File: src/rtl/tetris_input_scheduler.sv
`default_nettype none
// ============================================================================
// Module   : tetris_input_scheduler
// Purpose  : Turns held keys and the level-dependent gravity timer into one
//            stream of move commands over a valid/ready handshake. It also
//            tracks cleared lines to derive the level and the gravity period.
// Ports    : clk, reset (sync, active-high), enable (game running),
//            frame_tick (one pulse per frame), keycode[7:0] (HID, 0 = none),
//            lines_valid / lines_count[2:0] (clear-pass result),
//            cmd_ready (in), cmd_valid / cmd[2:0] (out),
//            level[3:0], gravity_period[5:0] (out)
// Revision : 1.0 - initial release
// ============================================================================
module tetris_input_scheduler #(
  parameter int DAS_FRAMES      = 10,
  parameter int ARR_FRAMES      = 2,
  parameter int BASE_GRAVITY    = 48,
  parameter int GRAVITY_STEP    = 3,
  parameter int MIN_GRAVITY     = 2,
  parameter int LINES_PER_LEVEL = 10,
  parameter int MAX_LEVEL       = 15
) (
  input  logic       clk,
  input  logic       reset,
  input  logic       enable,
  input  logic       frame_tick,
  input  logic [7:0] keycode,
  input  logic       lines_valid,
  input  logic [2:0] lines_count,
  input  logic       cmd_ready,
  output logic       cmd_valid,
  output logic [2:0] cmd,
  output logic [3:0] level,
  output logic [5:0] gravity_period
);

  localparam logic [7:0] KEY_LEFT  = 8'h50;
  localparam logic [7:0] KEY_RIGHT = 8'h4F;
  localparam logic [7:0] KEY_ROT   = 8'h1A;
  localparam logic [7:0] KEY_HOLD  = 8'h06;
  localparam logic [7:0] KEY_HARD  = 8'h2C;
  localparam logic [7:0] KEY_SOFT  = 8'h51;

  localparam logic [2:0] CMD_NONE  = 3'd0;
  localparam logic [2:0] CMD_LEFT  = 3'd1;
  localparam logic [2:0] CMD_RIGHT = 3'd2;
  localparam logic [2:0] CMD_ROT   = 3'd3;
  localparam logic [2:0] CMD_SOFT  = 3'd4;
  localparam logic [2:0] CMD_GRAV  = 3'd5;
  localparam logic [2:0] CMD_HARD  = 3'd6;
  localparam logic [2:0] CMD_HOLD  = 3'd7;

  localparam logic [1:0] ST_IDLE   = 2'd0;
  localparam logic [1:0] ST_SELECT = 2'd1;
  localparam logic [1:0] ST_ISSUE  = 2'd2;

  localparam int HOLD_W = $clog2(DAS_FRAMES + ARR_FRAMES + 1);
  localparam logic [HOLD_W-1:0] C_DAS   = HOLD_W'(DAS_FRAMES);
  localparam logic [HOLD_W-1:0] C_REP   = HOLD_W'(DAS_FRAMES + ARR_FRAMES);
  localparam logic [HOLD_W-1:0] C_ONE_H = HOLD_W'(1);
  localparam int LINE_W = $clog2(LINES_PER_LEVEL + 5);
  localparam logic [LINE_W-1:0] C_LPL = LINE_W'(LINES_PER_LEVEL);

  logic [1:0]        state, state_nx;
  logic [7:0]        prev_key;
  logic [HOLD_W-1:0] hold_cnt;
  logic [5:0]        grav_cnt;
  logic [2:0]        cmd_lat;
  logic [LINE_W-1:0] line_acc;
  logic f_left, f_right, f_rot, f_hold, f_hard, f_grav, grav_soft;

  // ---------------- event detection ----------------
  logic key_changed, lr_held, soft_held, repeat_fire, grav_fire;
  logic [HOLD_W-1:0] hold_inc;
  logic [5:0] eff_period;

  assign key_changed = (keycode != prev_key);
  assign lr_held     = !key_changed && (keycode == KEY_LEFT || keycode == KEY_RIGHT);
  assign soft_held   = (keycode == KEY_SOFT);
  assign hold_inc    = hold_cnt + C_ONE_H;
  // First repeat at DAS; afterwards the counter wraps from DAS+ARR back to DAS.
  assign repeat_fire = lr_held && frame_tick && (hold_inc == C_DAS || hold_inc == C_REP);
  assign eff_period  = soft_held ? 6'(MIN_GRAVITY) : gravity_period;
  // ">=" so a counter already past a freshly shortened period fires at once.
  assign grav_fire   = frame_tick && (({1'b0, grav_cnt} + 7'd1) >= {1'b0, eff_period});

  // ---------------- selection ----------------
  logic [2:0] sel_cmd;
  logic any_flag, taking, hard_issue, clr_grav;

  always_comb begin
    sel_cmd = CMD_NONE;
    if (f_hard)       sel_cmd = CMD_HARD;
    else if (f_grav)  sel_cmd = grav_soft ? CMD_SOFT : CMD_GRAV;
    else if (f_hold)  sel_cmd = CMD_HOLD;
    else if (f_rot)   sel_cmd = CMD_ROT;
    else if (f_left)  sel_cmd = CMD_LEFT;
    else if (f_right) sel_cmd = CMD_RIGHT;
  end

  assign any_flag   = f_hard | f_grav | f_hold | f_rot | f_left | f_right;
  assign taking     = (state == ST_SELECT) && enable && any_flag;
  assign hard_issue = taking && (sel_cmd == CMD_HARD);
  assign clr_grav   = taking && (sel_cmd == CMD_GRAV || sel_cmd == CMD_SOFT);

  // ---------------- FSM ----------------
  always_ff @(posedge clk) begin
    if (reset) state <= ST_IDLE;
    else       state <= state_nx;
  end

  always_comb begin
    state_nx = state;
    case (state)
      ST_IDLE:   if (enable) state_nx = ST_SELECT;
      ST_SELECT: begin
        if (!enable)       state_nx = ST_IDLE;
        else if (any_flag) state_nx = ST_ISSUE;
      end
      ST_ISSUE:  if (cmd_ready) state_nx = enable ? ST_SELECT : ST_IDLE;
      default:   state_nx = ST_IDLE;
    endcase
  end

  always_comb begin
    cmd_valid = (state == ST_ISSUE);
    cmd       = cmd_lat;
  end

  // ---------------- datapath ----------------
  always_ff @(posedge clk) begin
    if (reset) begin
      prev_key <= 8'h00;
      cmd_lat  <= CMD_NONE;
    end else begin
      prev_key <= keycode;
      if (taking) cmd_lat <= sel_cmd;
    end
  end

  always_ff @(posedge clk) begin
    if (reset || !enable) begin
      hold_cnt <= '0;
      grav_cnt <= 6'd0;
    end else begin
      if (key_changed)                hold_cnt <= '0;
      else if (lr_held && frame_tick) hold_cnt <= (hold_inc == C_REP) ? C_DAS : hold_inc;

      if (hard_issue)      grav_cnt <= 6'd0;
      else if (frame_tick) grav_cnt <= grav_fire ? 6'd0 : grav_cnt + 6'd1;
    end
  end

  // Each flag: set has precedence over the same-cycle clear.
  always_ff @(posedge clk) begin
    if (reset || !enable) begin
      f_left <= 1'b0; f_right <= 1'b0; f_rot <= 1'b0;
      f_hold <= 1'b0; f_hard  <= 1'b0; f_grav <= 1'b0; grav_soft <= 1'b0;
    end else begin
      if (key_changed && keycode == KEY_HARD) f_hard <= 1'b1;
      else if (hard_issue)                    f_hard <= 1'b0;

      if (grav_fire && !hard_issue) begin
        f_grav    <= 1'b1;
        grav_soft <= soft_held;
      end else if (clr_grav || hard_issue) begin
        f_grav    <= 1'b0;
      end

      if (key_changed && keycode == KEY_HOLD)     f_hold <= 1'b1;
      else if (taking && sel_cmd == CMD_HOLD)     f_hold <= 1'b0;

      if (key_changed && keycode == KEY_ROT)      f_rot <= 1'b1;
      else if (taking && sel_cmd == CMD_ROT)      f_rot <= 1'b0;

      if ((key_changed || repeat_fire) && keycode == KEY_LEFT)  f_left <= 1'b1;
      else if (taking && sel_cmd == CMD_LEFT)                   f_left <= 1'b0;

      if ((key_changed || repeat_fire) && keycode == KEY_RIGHT) f_right <= 1'b1;
      else if (taking && sel_cmd == CMD_RIGHT)                  f_right <= 1'b0;
    end
  end

  // ---------------- level tracking (independent of the FSM) ----------------
  logic [LINE_W-1:0] line_sum;
  logic [5:0] gp_next;
  int lvl_dec;

  assign line_sum = line_acc + LINE_W'(lines_count);

  always_comb begin
    lvl_dec = int'(level) * GRAVITY_STEP;
    if (lvl_dec + MIN_GRAVITY >= BASE_GRAVITY) gp_next = 6'(MIN_GRAVITY);
    else                                       gp_next = 6'(BASE_GRAVITY - lvl_dec);
  end

  always_ff @(posedge clk) begin
    if (reset) begin
      line_acc       <= '0;
      level          <= 4'd0;
      gravity_period <= 6'(BASE_GRAVITY);
    end else begin
      gravity_period <= gp_next;
      if (lines_valid) begin
        if (line_sum >= C_LPL) begin
          line_acc <= line_sum - C_LPL;
          if (level != 4'(MAX_LEVEL)) level <= level + 4'd1;
        end else begin
          line_acc <= line_sum;
        end
      end
    end
  end

endmodule
`default_nettype wire

File: config.mk
export PLATFORM = ihp-sg13g2
export DESIGN_NAME = tetris_input_scheduler
export DESIGN_NICKNAME = d
export VERILOG_FILES = /design/src/rtl/tetris_input_scheduler.sv
export SDC_FILE = /design/constraint.sdc
export NUM_CORES = 1
export LEC_CHECK = 0
export BUFFER_PORTS_ARGS = -buffer_cell sg13g2_buf_1
export CORE_MARGIN = 22
export CORE_UTILIZATION = 30
export DETAILED_ROUTE_END_ITERATION = 10
export GPL_TIMING_DRIVEN = 0
export REMOVE_ABC_BUFFERS = 1
export SLEW_MARGIN = 0
export SYNTH_ARGS = -nofsm -noshare
export SYNTH_HDL_FRONTEND = slang
export SYNTH_SLANG_ARGS = --single-unit
File: constraint.sdc
create_clock -name clk -period 1.9 [get_ports clk]
set_input_delay 0.38 -clock clk [delete_from_list [all_inputs] [get_ports clk]]
set_output_delay 0.38 -clock clk [all_outputs]
set_load 0.02 [all_outputs]
File: ihp-sg13g2_excerpts/config.mk
# Some lines of ihp-sg13g2/config.mk
# The design's config.mk overrides what is set with ?=.
export DONT_USE_CELLS += \
sg13g2_lgcp_1 \
sg13g2_sighold \
sg13g2_slgcp_1 \
sg13g2_dfrbp_2
export CORE_MARGIN ?= 17.5
export PLACE_DENSITY ?= 0.65
export MIN_ROUTING_LAYER    ?= Metal2
export MAX_ROUTING_LAYER    ?= Metal5
File: ihp-sg13g2_excerpts/tech.lef
# Some lines of ihp-sg13g2/lef/sg13g2_tech.lef
LAYER Metal1
  TYPE ROUTING ;
  DIRECTION HORIZONTAL ;
  PITCH 0.42 ;
  WIDTH 0.16 ;
END Metal1
LAYER Metal2
  TYPE ROUTING ;
  DIRECTION VERTICAL ;
  PITCH 0.48 ;
  WIDTH 0.20 ;
END Metal2
LAYER Metal3
  TYPE ROUTING ;
  DIRECTION HORIZONTAL ;
  PITCH 0.42 ;
  WIDTH 0.20 ;
END Metal3
LAYER Metal4
  TYPE ROUTING ;
  DIRECTION VERTICAL ;
  PITCH 0.48 ;
  WIDTH 0.20 ;
END Metal4
LAYER Metal5
  TYPE ROUTING ;
  DIRECTION HORIZONTAL ;
  PITCH 0.42 ;
  WIDTH 0.20 ;
END Metal5
# Some lines of ihp-sg13g2/lef/sg13g2_stdcell.lef
SITE CoreSite
  CLASS CORE ;
  SIZE 0.48 BY 3.78 ;
END CoreSite
File: ihp-sg13g2_excerpts/setRC.tcl
# Some lines of ihp-sg13g2/setRC.tcl
# Resistance in kohm and capacitance in pF, per um of wire. Final timing uses extracted values instead.
set_layer_rc -layer Metal2 -resistance 2.53519E-03 -capacitance 1.69121E-04
set_layer_rc -layer Metal3 -resistance 1.54329E-03 -capacitance 1.82832E-04
set_layer_rc -layer Metal4 -resistance 6.31424E-04 -capacitance 1.66454E-04
set_layer_rc -layer Metal5 -resistance 6.84051E-04 -capacitance 8.57431E-05
set_wire_rc -signal -resistance 2.07259E-03 -capacitance 1.73072E-04
set_wire_rc -clock -resistance 2.48603E-03 -capacitance 1.44812E-04
File: ihp-sg13g2_excerpts/cells.lib
/* Parts of the Liberty data used for synthesis and timing (excerpt, values as in the source).
   Cells: for some kinds of gate, the type with the most total area after synthesis of the first
   run. Some cells of the worst setup path after synthesis of the first run are included. Some of
   that path's arcs have their delay table, with only the index points near the path's slews and
   loads. Where several tables fit an arc's edges, the slowest sets its delay; tables that set no
   delay on this path are left out. Other cells, attributes and tables are omitted. */
/* ihp-sg13g2/lib/sg13g2_stdcell_typ_1p20V_25C.lib */
library (sg13g2_stdcell_typ_1p20V_25C) {
  delay_model : table_lookup;
  capacitive_load_unit (1,pf);
  leakage_power_unit : "1pW";
  time_unit : "1ns";
  voltage_unit : "1V";
  nom_temperature : 25;
  nom_voltage : 1.2;
  operating_conditions (sg13g2_stdcell_typ_1p20V_25C) {
    process : 1;
    temperature : 25;
    voltage : 1.2;
  }
  lu_table_template (TIMING_DELAY_7x7ds1) {
    variable_1 : input_net_transition;
    variable_2 : total_output_net_capacitance;
  }
  cell (sg13g2_a21oi_1) {
    area : 9.072;
    cell_leakage_power : 114.477;
    pin (Y) {
      direction : "output";
      function : "!((A1*A2)+B1)";
      max_capacitance : 0.3;
      timing () {
        related_pin : "A2";
        timing_sense : negative_unate;
        timing_type : combinational;
        cell_fall (TIMING_DELAY_7x7ds1) {
          index_1 ("0.0186, 0.0966");
          index_2 ("0.001, 0.0234");
          values ( \
            "0.0437264, 0.138243", \
            "0.0725252, 0.175583" \
          );
        }
      }
    }
    pin (A1) {
      direction : "input";
      capacitance : 0.00301392;
    }
    pin (A2) {
      direction : "input";
      capacitance : 0.00304949;
    }
    pin (B1) {
      direction : "input";
      capacitance : 0.00287829;
    }
  }
  cell (sg13g2_a221oi_1) {
    area : 14.5152;
    pin (Y) {
      direction : "output";
      function : "!((A1*A2)+(B1*B2)+C1)";
      max_capacitance : 0.3;
      timing () {
        related_pin : "B2";
        timing_sense : negative_unate;
        timing_type : combinational;
        when : "(A1 * !A2 * B1 * !C1)";
        cell_fall (TIMING_DELAY_7x7ds1) {
          index_1 ("0.0186, 0.0966, 0.174");
          index_2 ("0.001, 0.0234, 0.039");
          values ( \
            "0.0498867, 0.144557, 0.208951", \
            "0.0800068, 0.18212, 0.247017", \
            "0.100425, 0.214726, 0.282057" \
          );
        }
      }
    }
    pin (A1) {
      direction : "input";
      capacitance : 0.00296655;
    }
    pin (A2) {
      direction : "input";
      capacitance : 0.00300247;
    }
    pin (B1) {
      direction : "input";
      capacitance : 0.00292453;
    }
    pin (B2) {
      direction : "input";
      capacitance : 0.00302059;
    }
    pin (C1) {
      direction : "input";
      capacitance : 0.0028559;
    }
  }
  cell (sg13g2_and2_1) {
    area : 9.072;
    pin (X) {
      direction : "output";
      function : "(A*B)";
      max_capacitance : 0.3;
      timing () {
        related_pin : "B";
        timing_sense : positive_unate;
        timing_type : combinational;
        cell_fall (TIMING_DELAY_7x7ds1) {
          index_1 ("0.0966, 0.174");
          index_2 ("0.001, 0.0234");
          values ( \
            "0.0973659, 0.155017", \
            "0.120862, 0.179861" \
          );
        }
      }
    }
    pin (A) {
      direction : "input";
      capacitance : 0.00254256;
    }
    pin (B) {
      direction : "input";
      capacitance : 0.00253612;
    }
  }
  cell (sg13g2_dfrbpq_1) {
    area : 48.9888;
    cell_leakage_power : 510.516;
    pin (Q) {
      direction : "output";
      function : "IQ";
      max_capacitance : 0.3;
    }
    pin (CLK) {
      direction : "input";
      capacitance : 0.00276968;
    }
    pin (D) {
      direction : "input";
      capacitance : 0.00141962;
    }
    pin (RESET_B) {
      direction : "input";
      capacitance : 0.00508666;
    }
    ff (IQ,IQN) {
      clear : "RESET_B'";
      clocked_on : "CLK";
      next_state : "D";
    }
  }
  cell (sg13g2_nand4_1) {
    area : 10.8864;
    pin (Y) {
      direction : "output";
      function : "!(A*B*C*D)";
      max_capacitance : 0.3;
      timing () {
        related_pin : "C";
        timing_sense : negative_unate;
        timing_type : combinational;
        cell_fall (TIMING_DELAY_7x7ds1) {
          index_1 ("0.0186, 0.0966, 0.174");
          index_2 ("0.001, 0.0234");
          values ( \
            "0.0791897, 0.257114", \
            "0.10484, 0.287102", \
            "0.122763, 0.31317" \
          );
        }
      }
    }
    pin (A) {
      direction : "input";
      capacitance : 0.00287103;
    }
    pin (B) {
      direction : "input";
      capacitance : 0.00301034;
    }
    pin (C) {
      direction : "input";
      capacitance : 0.00302907;
    }
    pin (D) {
      direction : "input";
      capacitance : 0.00299934;
    }
  }
  cell (sg13g2_nor2_1) {
    area : 7.2576;
    cell_leakage_power : 82.9235;
    pin (Y) {
      direction : "output";
      function : "!(A+B)";
      max_capacitance : 0.3;
    }
    pin (A) {
      direction : "input";
      capacitance : 0.00304068;
    }
    pin (B) {
      direction : "input";
      capacitance : 0.00291906;
    }
  }
  cell (sg13g2_nor2b_1) {
    area : 9.072;
    pin (Y) {
      direction : "output";
      function : "!(A+!B_N)";
      max_capacitance : 0.3;
      timing () {
        related_pin : "B_N";
        timing_sense : positive_unate;
        timing_type : combinational;
        cell_rise (TIMING_DELAY_7x7ds1) {
          index_1 ("0.0186, 0.0966, 0.174");
          index_2 ("0.001, 0.0234");
          values ( \
            "0.0718906, 0.203199", \
            "0.105429, 0.236985", \
            "0.126989, 0.258726" \
          );
        }
      }
    }
    pin (A) {
      direction : "input";
      capacitance : 0.00292348;
    }
    pin (B_N) {
      direction : "input";
      capacitance : 0.00226593;
    }
  }
  cell (sg13g2_o21ai_1) {
    area : 9.072;
    pin (Y) {
      direction : "output";
      function : "!((A1+A2)*B1)";
      max_capacitance : 0.3;
      timing () {
        related_pin : "A2";
        timing_sense : negative_unate;
        timing_type : combinational;
        cell_rise (TIMING_DELAY_7x7ds1) {
          index_1 ("0.0186, 0.0966");
          index_2 ("0.001, 0.0234");
          values ( \
            "0.0584838, 0.216364", \
            "0.0878974, 0.251992" \
          );
        }
      }
    }
    pin (A1) {
      direction : "input";
      capacitance : 0.00337155;
    }
    pin (A2) {
      direction : "input";
      capacitance : 0.0033406;
    }
    pin (B1) {
      direction : "input";
      capacitance : 0.00320963;
    }
  }
  cell (sg13g2_xor2_1) {
    area : 14.5152;
    cell_leakage_power : 184.817;
    pin (X) {
      direction : "output";
      function : "(A^B)";
      max_capacitance : 0.3;
    }
    pin (A) {
      direction : "input";
      capacitance : 0.00574527;
    }
    pin (B) {
      direction : "input";
      capacitance : 0.00513561;
    }
  }
}
# [Word level (Yosys, flattened, before mapping)]
# Cells that the tools add are included.
[totals] register_bits=44 output_inout_bits=14 word_cells=124
[op_classes] n_addsub=8 mul=1 order_cmp=3 n_eq_ne=22 n_mux=30 bitwise=5 n_reduce_logical=39
[op_table] op="8-bit by 7-bit equality test with 1-bit output (second input constant)" n=3
[op_table] op="1-bit logical AND" n=18
[op_table] op="6-bit 2-to-1 mux" n=3
[op_table] op="1-bit 2-to-1 mux" n=14
[op_table] op="2-bit 2-to-1 mux" n=7
[op_table] op="3-bit equality test (second input constant)" n=4
[op_table] op="2-bit nonzero test" n=6
[op_table] op="3-bit 2-to-1 mux" n=3
[op_table] op="4-bit by 1-bit adder with 4-bit output (second input constant)" n=2
[op_table] op="4-bit equality test (second input constant)" n=2
[op_table] op="8-bit by 3-bit equality test with 1-bit output (second input constant)" n=1
[op_table] op="8-bit by 5-bit equality test with 1-bit output (second input constant)" n=1
[op_table] op="8-bit by 6-bit equality test with 1-bit output (second input constant)" n=1
[op_table] op="4-bit 2-to-1 mux" n=2
[op_table] op="8-bit inequality test" n=1
[op_table] op="6-bit by 1-bit adder with 7-bit output (second input constant)" n=1
[op_table] op="6-bit by 2-bit adder with 7-bit output (second input constant)" n=1
[op_table] op="7-bit by 6-bit >= comparator with 1-bit output" n=1
[op_table] op="7-bit by 6-bit >= comparator with 1-bit output (second input constant)" n=1
[op_table] op="6-bit by 1-bit adder with 6-bit output (second input constant)" n=1
[op_table] op="3-bit by 2-bit equality test with 1-bit output (second input constant)" n=2
[op_table] op="1-bit logical OR" n=6
[op_table] op="4-bit by 2-bit multiplier with 6-bit output (second input constant)" n=1
[op_table] op="2-bit case mux with 3 select lines" n=1
[op_table] op="other kinds (15)" n=25

# [Longest topological paths before layout]
# Gate-level depths: netlist of the first run.
[depth] depth_word=12 mapped_depth=10 depth_no_buf=8

# [Least setup slack after synthesis of the first run]
# Ideal clock, no wire load.
[synth_path] path_type="in2reg" start="in keycode[6]" end="reg grav_soft" setup_ps=125 arrival_time_ps=1318 t_required_ps=1775 path_slack_ps=457 path_stages=8 n_path_buf=0 path_cell_list="nor2b_1 -> nand4_1 -> and2_1 -> o21ai_1 -> a221oi_1 -> a221oi_1 -> nand2b_1 -> a21oi_1"
[synth_between] elab_chain_cells=5
[synth_lines] element="start: declaration" line_no="27" source="input logic [7:0] keycode,"
[synth_lines] element="8-bit by 7-bit equality test with 1-bit output (*)" line_no="79" source="assign soft_held = (keycode == KEY_SOFT);"
[synth_lines] element="6-bit 2-to-1 mux" line_no="83" source="assign eff_period = soft_held ? 6'(MIN_GRAVITY) : gravity_period;"
[synth_lines] element="7-bit by 6-bit >= comparator with 1-bit output" line_no="85" source="assign grav_fire = frame_tick && (({1'b0, grav_cnt} + 7'd1) >= {1'b0, eff_period});"
[synth_lines] element="1-bit logical AND" line_no="85"
[synth_lines] element="1-bit logical AND" line_no="163" source="if (grav_fire && !hard_issue) begin"
[synth_lines] element="end signal: assignment" line_no="165" source="grav_soft <= soft_held;"
[synth_lines] element="end: declaration" line_no="70" source="logic f_left, f_right, f_rot, f_hold, f_hard, f_grav, grav_soft;"
# Mark *: on every way between the ends. The rest lies on a longest branch, timed or not.
# A chain may end at the register's enable or synchronous reset.

# [Final worst setup path of the first run]
[layout_path] start="in keycode[6]" end="reg f_grav"
[layout_between] elab_chain_cells=6 word_cells_on_any_way=7 cone_classes="order compare: 1; eq/ne: 1; mux: 2; reduce/logical: 3"
[layout_lines] element="8-bit by 7-bit equality test with 1-bit output (*)" line_no="79"
[layout_lines] element="6-bit 2-to-1 mux (*)" line_no="83"
[layout_lines] element="7-bit by 6-bit >= comparator with 1-bit output (*)" line_no="85"
[layout_lines] element="1-bit logical AND (*)" line_no="85"
[layout_lines] element="1-bit logical AND (*)" line_no="163"
[layout_lines] element="1-bit 2-to-1 mux / 2-bit nonzero test (equally long branches)"
[layout_lines] element="end signal: assignment" line_no="158" source="f_hold <= 1'b0; f_hard <= 1'b0; f_grav <= 1'b0; grav_soft <= 1'b0;"
[layout_lines] element="end signal: assignment" line_no="164" source="f_grav <= 1'b1;"
[layout_lines] element="end signal: assignment" line_no="167" source="f_grav <= 1'b0;"
[layout_lines] element="end: declaration" line_no="70"
# Marks and branches as above.

# [The excerpt's cells in the synthesized netlist of the first run]
[synth_cell_usage] cell="dfrbpq_1" n=44 area_um2=2155.5
[synth_cell_usage] cell="nor2_1" n=41 area_um2=297.6
[synth_cell_usage] cell="a21oi_1" n=28 area_um2=254.0
[synth_cell_usage] cell="xor2_1" n=13 area_um2=188.7
[synth_cell_usage] cell="nor2b_1" n=20 area_um2=181.4
[synth_cell_usage] cell="o21ai_1" n=15 area_um2=136.1
[synth_cell_usage] cell="a221oi_1" n=6 area_um2=87.1
[synth_cell_usage] cell="nand4_1" n=5 area_um2=54.4
[synth_cell_usage] cell="and2_1" n=5 area_um2=45.4
[synth_cell_usage] cell="types not in the excerpt (21)" n=120 area_um2=1202.8
[synth_cell_usage] cell="total" n=297 area_um2=4603.0

# [Worst setup path after synthesis of the first run, arc by arc]
# Ideal clock, no wire load.
[synth_launch] path_type="in2reg" input_arrival_ns=0.3800
[synth_arcs] cell="nor2b_1" pins="B_N to Y" edge_in_out="rise to rise" in_slew_ns=0.0000 output_load_pF=0.0088 cell_delay_ns=0.1094
[synth_arcs] cell="nand4_1" pins="C to Y" edge_in_out="rise to fall" in_slew_ns=0.0901 output_load_pF=0.0108 cell_delay_ns=0.1826
[synth_arcs] cell="and2_1" pins="B to X" edge_in_out="fall to fall" in_slew_ns=0.1562 output_load_pF=0.0063 cell_delay_ns=0.1293
[synth_arcs] cell="o21ai_1" pins="A2 to Y" edge_in_out="fall to rise" in_slew_ns=0.0344 output_load_pF=0.0031 cell_delay_ns=0.0792
[synth_arcs] cell="a221oi_1" pins="B2 to Y" edge_in_out="rise to fall" in_slew_ns=0.0742 output_load_pF=0.0090 cell_delay_ns=0.1068
[synth_arcs] cell="a221oi_1" pins="B2 to Y" edge_in_out="fall to rise" in_slew_ns=0.1039 output_load_pF=0.0054 cell_delay_ns=0.1776
[synth_arcs] cell="nand2b_1" pins="A_N to Y" edge_in_out="rise to rise" in_slew_ns=0.1397 output_load_pF=0.0031 cell_delay_ns=0.1034
[synth_arcs] cell="a21oi_1" pins="A2 to Y" edge_in_out="rise to fall" in_slew_ns=0.0298 output_load_pF=0.0014 cell_delay_ns=0.0497
[synth_path_end] arrival_time_ns=1.3180 t_required_ns=1.7747 path_slack_ns=0.4567

==> impl_metrics.py, run 1 <==
metrics = {
    "sta": {
        "slew_viol_final": 0,
        "grt_setup_unrepaired": "no",
        "drv_fanout": 0,
        "timing.slew.headroom_pct": 89.0,
        "period_share_pct": 85.3,
        "setup_tns_ps": 0,
        "fin_crit_ps": 1620,
        "fin_worst_skew_ps": 8.97,
        "fmax_ghz": 0.617,
        "worst_pin_slew_ps": 276,
        "setup_viol": 0,
        "hold_viol": 0,
        "holdWs_ps": 303,
    },
    "power_and_ir_drop": {
        "swShare_pct": 16.6,
        "internal-power_mw": 1.51,
        "pwr-share-seq_pct": 71.0,
        "p_leak_nw": 614,
        "powerDensity_nw_per_um2": 346,
        "p_clk_share_pct": 21.6,
        "vdd_ir_drop_max_v": 0.00247,
        "switchingPower_uw": 299,
        "p_comb_share_pct": 7.3,
    },
    "die": {
        "dieArea_um2": 28200,
        "fp.dieW_um": 168,
        "core_area_um2": 14900,
        "rows": 32,
        "tap_cells": 0,
        "io_pins": 31,
        "start_util_pct": 30.8,
        "dieHeight_um": 168,
    },
    "routing": {
        "vias": 2067,
        "wl_um": 8060,
        "drc": 0,
        "ant_nets": 0,
        "drt_iter0_markers": 118,
        "viasPerCell": 5.38,
        "first_pass_iters": 4,
        "drt-wirelength-per-cell_um": 21.0,
    },
    "clock_tree": {
        "cts.repair.resized": 0,
        "cts_tree": "built",
        "clock-sinks": 44,
        "htreeDepth": 3,
        "clk_pin_slew_worst_paths_ps": 40,
        "cts_setup_buffers": 0,
        "cts_buffer_depth": 2,
        "clk_root_buffer_cell": "buf_4",
        "hold_buffers": 0,
        "numCtsBuffers": 9,
        "clock_latency_ps": 230,
    },
    "synth": {
        "synth_top_area_cell": "dfrbpq_1",
        "synth_warnings": 1,
        "netlist_area_um2": 4600,
        "yosysSeqAreaShare_pct": 46.8,
        "synth.distinct_cells": 30,
        "synth_top_area_share_pct": 46.8,
        "avgSynthCellArea_um2": 15.5,
        "synthTopCellsByArea": "dfrbpq_1 47%, nor2_1 6.5%, a21oi_1 5.5%",
        "synthCells": 297,
        "ys_ff_latch": 44,
    },
    "run": {
        "maxCapViolCount": 0,
    },
    "place": {
        "placed_cells": 371,
        "gp_congestion": 0.491,
        "port_buffers": 30,
        "dp_hpwl_um": 6300,
    },
    "critical_path": {
        "worstRegToRegCells": 8,
        "end_kind": "flip-flop",
        "worstPathCellList": "buf_1, nor2b_1, nand4_1, and2_1, o21ai_1, a221oi_1, a21oi_2, nand2b_1, a21oi_1",
        "r2r_slack_ps": 370,
        "rr_startpoint": "grav_cnt[1]$_SDFFE_PP0P_",
        "crit_buf_inv": 1,
        "cp_slowest_cell": "nand4_1",
        "crit_arrival_ps": 1720,
        "path_class": "input port to flip-flop",
        "start_kind": "input port",
        "critPathMaxStageDelay_ps": 290,
        "required_ps": 2000,
        "reg2reg_to": "grav_cnt[0]$_SDFFE_PP0P_",
        "cp_max_fo": 8,
        "critPathTopFamily": "simple AND/OR/NAND/NOR gates",
    },
    "final_layout": {
        "drive_gt1_share_pct": 2.86,
        "stdcell_count": 384,
        "fillers": 1024,
        "syn2layout_area_growth_pct": 13.4,
        "antenna-diode-count": 0,
        "fin_nets": 399,
    },
    "worst_hold_path": {
        "hold_class": "flip-flop to flip-flop",
        "worstHoldPathCells": 2,
        "hold_end": "cmd[1]$_SDFFE_PP0P_",
        "worstHoldStart": "cmd[1]$_SDFFE_PP0P_",
    },
    "global_route": {
        "track_usage_pct": 4.08,
        "grt_pass1_wl_um": 12900,
        "antenna_found_initial": 0,
        "gr-total-overflow": 0,
        "grt_max_degree": 9,
        "first_global_vias": 2091,
    },
    "run_status": {
        "status": "complete, no violations",
    },
}
==> cell usage in the layout (no fill, tap or decap), types with 2 or more instances in the layout <==
master,n
xnor2_1,10
buf_1,44
or2_1,5
nor2b_1,20
and4_1,2
nor3_1,6
buf_4,9
and2_1,5
xor2_1,13
or3_1,2
nand2b_1,19
nand2_1,23
o21ai_1,15
dfrbpq_1,44
nand3_1,5
a21oi_1,28
a22oi_1,3
a21o_1,7
a221oi_1,6
inv_1,15
nor2_1,41
nor4_1,5
nand4_1,5
nand3b_1,4
tiehi,44
==> kinds of logic (layout without fill, tap and decap cells) <==
logic type,count (synthesis),count (layout),synth area share (%)
AO/OA/AOI/OAI,60,60,13.3
XOR/XNOR,23,23,7.25
buffers and inverters,24,68,4.93
flip-flops,44,44,46.8
multiplexers,1,1,0.394
AND/OR/NAND/NOR,144,144,27.1
other,1,44,0.158
==> layout make-up <==
type	instances	area, µm²	area share (%)
multi-input cells	228	2210	42.4
flip-flops and latches	44	2160	41.3
tie cells	44	319	6.12
repair buffers	44	319	6.12
clock buffers	9	131	2.50
inverters	11	59.9	1.15
clock inverters	4	21.8	0.417
==> per-stage QoR <==
step | power [mW] | area [µm²] | utilization [%] | setup WS (ps)
6_report | 1.81 | 5220 | 35.0 | 278
5_1_grt | 1.88 | 5220 | 35.0 | 131
4_1_cts | 1.82 | 5220 | 35.0 | 268
3_5_place_dp | 1.43 | 5070 | 34.0 | 7.48
3_3_place_gp | 1.42 | 4970 | 33.3 | 69.7
2_1_floorplan | 1.38 | 4750 | - | 456
==> layer usage <==
metal / GRT usage [%] / vias up / share of wire [%] / wire (µm)
Metal5: 0 / - / 0 / 0
Metal4: 0 / 0 / 2.2 / 176
Metal3: 5.97 / 26 / 41 / 3320
Metal2: 10.9 / 875 / 57 / 4570
Metal1: - / 1166 / - / -
==> synthesized netlist by cell type <==
cell type   n
dfrbpq_1   44
nor2_1     41
a21oi_1    28
nand2_1    23
nor2b_1    20
nand2b_1   19
o21ai_1    15
xor2_1     13
inv_1      11
xnor2_1    10
buf_1       8
a21o_1      7
a221oi_1    6
nor3_1      6
and2_1      5
nand3_1     5
nand4_1     5
nor4_1      5
or2_1       5
buf_8       4
nand3b_1    4
a22oi_1     3
and4_1      2
or3_1       2
a21oi_2     1
and2_2      1
buf_4       1
mux2_1      1
or4_1       1
tiehi       1
==> worst max path at each step <==
stage | from | endpoint | cells past startpoint
floorplan | keycode[6] | grav_soft$_SDFFE_PP0P_ | 8
global placement | keycode[6] | grav_cnt[1]$_SDFFE_PP0P_ | 9
detailed placement | keycode[6] | grav_cnt[1]$_SDFFE_PP0P_ | 9
CTS | keycode[6] | grav_cnt[1]$_SDFFE_PP0P_ | 9
global route | keycode[6] | grav_cnt[1]$_SDFFE_PP0P_ | 9
finish | keycode[6] | f_grav$_SDFFE_PP0P_ | 9
==> worst reg2reg max path, stage delays in order (launching register included) <==
cell	delay (ps)
dfrbpq_1	210
and4_1	240
and2_2	160
or3_1	90
a22oi_1	60
a221oi_1	210
a21oi_2	200
o21ai_1	120
nor2b_1	110
==> flip-flops by register name (all words and copies together) (netlist names) <==
register	flops
cmd	3
f_grav	1
f_hard	1
f_hold	1
f_left	1
f_right	1
f_rot	1
grav_cnt	6
grav_soft	1
gravity_period	6
hold_cnt	4
level	4
line_acc	4
prev_key	8
state	2
==> power groups by stage <==
stage	Sequential [mW]	Clock, mW	Combinational [mW]
after floorplan	1.30	0	0.0827
after global placement	1.30	0	0.123
after detailed placement	1.30	0	0.132
after CTS	1.28	0.410	0.133
after global routing	1.28	0.448	0.150
final	1.28	0.391	0.132
(Power assumes the default switching activity.)
==> inputs of run 2 (changes only) <==
--- a/config.mk
+++ b/config.mk
@@ -6,10 +6,14 @@
 export NUM_CORES = 1
 export LEC_CHECK = 0
 export BUFFER_PORTS_ARGS = -buffer_cell sg13g2_buf_1
+export CELL_PAD_IN_SITES_DETAIL_PLACEMENT = 1
+export CELL_PAD_IN_SITES_GLOBAL_PLACEMENT = 2
 export CORE_MARGIN = 22
 export CORE_UTILIZATION = 30
+export CTS_CLUSTER_DIAMETER = 50
 export DETAILED_ROUTE_END_ITERATION = 10
 export GPL_TIMING_DRIVEN = 0
+export PLACE_DENSITY_LB_ADDON = 0.1
 export REMOVE_ABC_BUFFERS = 1
 export SLEW_MARGIN = 0
 export SYNTH_ARGS = -nofsm -noshare
==> run 2 against run 1 <==
  * Sequential share of layout area unchanged
  * Hold slack better by 4.3 ps
  * Flip-flop and latch count unchanged
  * Critical endpoint is now grav_cnt[3]$_SDFFE_PP0P_
  * Power up 1.4%
==> impl_metrics.py, run 2 (synthesized netlist as in run 1, its figures left out) <==
metrics = {
    "global_route": {
        "first_global_vias": 2247,
        "grt_max_degree": 9,
        "grt_pass1_wl_um": 14200,
        "gr-total-overflow": 0,
        "track_usage_pct": 4.42,
        "antenna_found_initial": 0,
    },
    "die": {
        "fp.dieW_um": 168,
        "io_pins": 31,
        "core_area_um2": 14900,
        "rows": 32,
        "start_util_pct": 30.8,
        "tap_cells": 0,
        "dieHeight_um": 168,
        "dieArea_um2": 28200,
    },
    "clock_tree": {
        "cts_tree": "built",
        "cts_setup_buffers": 0,
        "cts_buffer_depth": 2,
        "numCtsBuffers": 9,
        "clk_pin_slew_worst_paths_ps": 50,
        "htreeDepth": 3,
        "cts.repair.resized": 0,
        "clk_root_buffer_cell": "buf_4",
        "clock-sinks": 44,
        "clock_latency_ps": 230,
        "hold_buffers": 0,
    },
    "routing": {
        "first_pass_iters": 4,
        "vias": 2040,
        "drt-wirelength-per-cell_um": 22.6,
        "drc": 0,
        "wl_um": 8670,
        "viasPerCell": 5.31,
        "drt_iter0_markers": 75,
        "ant_nets": 0,
    },
    "final_layout": {
        "final_area_um2": 5220,
        "fillers": 1101,
        "largest_reg_flops": 8,
        "multi_input_area_um2": 2210,
        "fin_nets": 399,
        "antenna-diode-count": 0,
        "syn2layout_area_growth_pct": 13.4,
        "mostFrequentLayoutCells": "44 x dfrbpq_1, 44 x tiehi, 44 x buf_1",
        "reg_top3": "prev_key: 8 flops, grav_cnt: 6 flops, gravity_period: 6 flops",
        "drive_gt1_share_pct": 2.86,
        "largest_register": "prev_key",
        "seqCellArea_um2": 2160,
    },
    "sta": {
        "hold_viol": 0,
        "setup_viol": 0,
        "slew_viol_final": 0,
        "fin_worst_skew_ps": 7.27,
        "setup_tns_ps": 0,
        "grt_setup_unrepaired": "no",
        "worst_pin_slew_ps": 249,
        "fin_ws_ps": 308,
        "fin_crit_ps": 1590,
        "drv_fanout": 0,
        "fmax_ghz": 0.628,
        "period_share_pct": 83.8,
        "timing.slew.headroom_pct": 90.1,
    },
    "critical_path": {
        "rr_startpoint": "grav_cnt[2]$_SDFFE_PP0P_",
        "crit_buf_inv": 1,
        "start_kind": "input port",
        "end_kind": "flip-flop",
        "worstRegToRegCells": 8,
        "critPathMaxStageDelay_ps": 270,
        "path_class": "input port to flip-flop",
        "required_ps": 2010,
        "crit_arrival_ps": 1700,
        "cp_max_fo": 8,
        "worstPathCellList": "buf_1, nor2b_1, nand4_1, and2_1, o21ai_1, a221oi_1, a21oi_2, a21o_1, a21oi_1",
        "r2r_slack_ps": 350,
        "cp_slowest_cell": "nand4_1",
        "reg2reg_to": "grav_cnt[0]$_SDFFE_PP0P_",
        "critPathTopFamily": "simple AND/OR/NAND/NOR gates",
    },
    "worst_hold_path": {
        "hold_class": "flip-flop to flip-flop",
        "worstHoldStart": "cmd[1]$_SDFFE_PP0P_",
        "hold_end": "cmd[1]$_SDFFE_PP0P_",
        "worstHoldPathCells": 2,
    },
    "place": {
        "placed_area_um2": 5070,
        "gp_congestion": 0.510,
        "post-place-ws_ps": -6.66,
        "port_buffers": 30,
        "dp_hpwl_um": 6670,
    },
    "power_and_ir_drop": {
        "fin_total_pwr_mw": 1.83,
        "p_leak_nw": 587,
        "powerDensity_nw_per_um2": 351,
        "vdd_ir_drop_max_v": 0.00314,
    },
    "run": {
        "maxCapViolCount": 0,
    },
    "run_status": {
        "status": "complete, no violations",
    },
}
run 2: cell counts in the layout (fill, tap and decap cells not counted):
Identical to the previous run, type by type.
run 2: per-layer routing:
| metal | global-route usage [%] | wire (µm) | vias up |
|---|---|---|---|
| Metal1 | - | - | 1165 |
| Metal4 | 0 | 13 | 0 |
| Metal5 | 0 | 0 | - |
| Metal3 | 7.43 | 3990 | 6 |
| Metal2 | 10.6 | 4660 | 869 |
run 2: final cells by class:
class / count / share of cell area (%)
Clock buffer: 9 / 2.50
Clock inverter: 4 / 0.417
Inverter: 11 / 1.15
Multi-Input combinational cell: 228 / 42.4
Sequential cell: 44 / 41.3
Tie cell: 44 / 6.12
Timing Repair Buffer: 44 / 6.12
run 2: worst register-to-register path: cells and delay by family (launching register included):
| kind | cells | stage delay [ps] |
|---|---|---|
| DFF | 1 | 210 |
| AOI/OAI and AO/OA | 4 | 620 |
| and+or+nand+nor | 4 | 610 |
run 2: how the worst max path moves through the flow:
stage	start	endpoint	slack, ps	cells past startpoint
floorplan	keycode[6]	grav_soft$_SDFFE_PP0P_	460	8
finish	keycode[6]	grav_cnt[3]$_SDFFE_PP0P_	310	9
CTS	keycode[6]	grav_cnt[3]$_SDFFE_PP0P_	240	9
global route	keycode[6]	f_grav$_SDFFE_PP0P_	100	9
detailed placement	keycode[6]	grav_cnt[3]$_SDFFE_PP0P_	-7	9
global placement	keycode[6]	grav_cnt[1]$_SDFFE_PP0P_	-4	9
run 2: per-stage QoR:
stage / hold WS, ps / std cells / utilization, %
final: 307 / 384 / 35.0
after global routing: 324 / 384 / 35.0
after CTS: 313 / 384 / 35.0
after detailed placement: 299 / 371 / 34.0
after global placement: 295 / 357 / 33.3
after floorplan: 280 / 327 / -
run 2: report_power, final:
group          total (mW)  internal (mW)  switching (mW)
Sequential           1.28           1.27          0.0118
Clock               0.415          0.181           0.234
Combinational       0.133         0.0542          0.0790
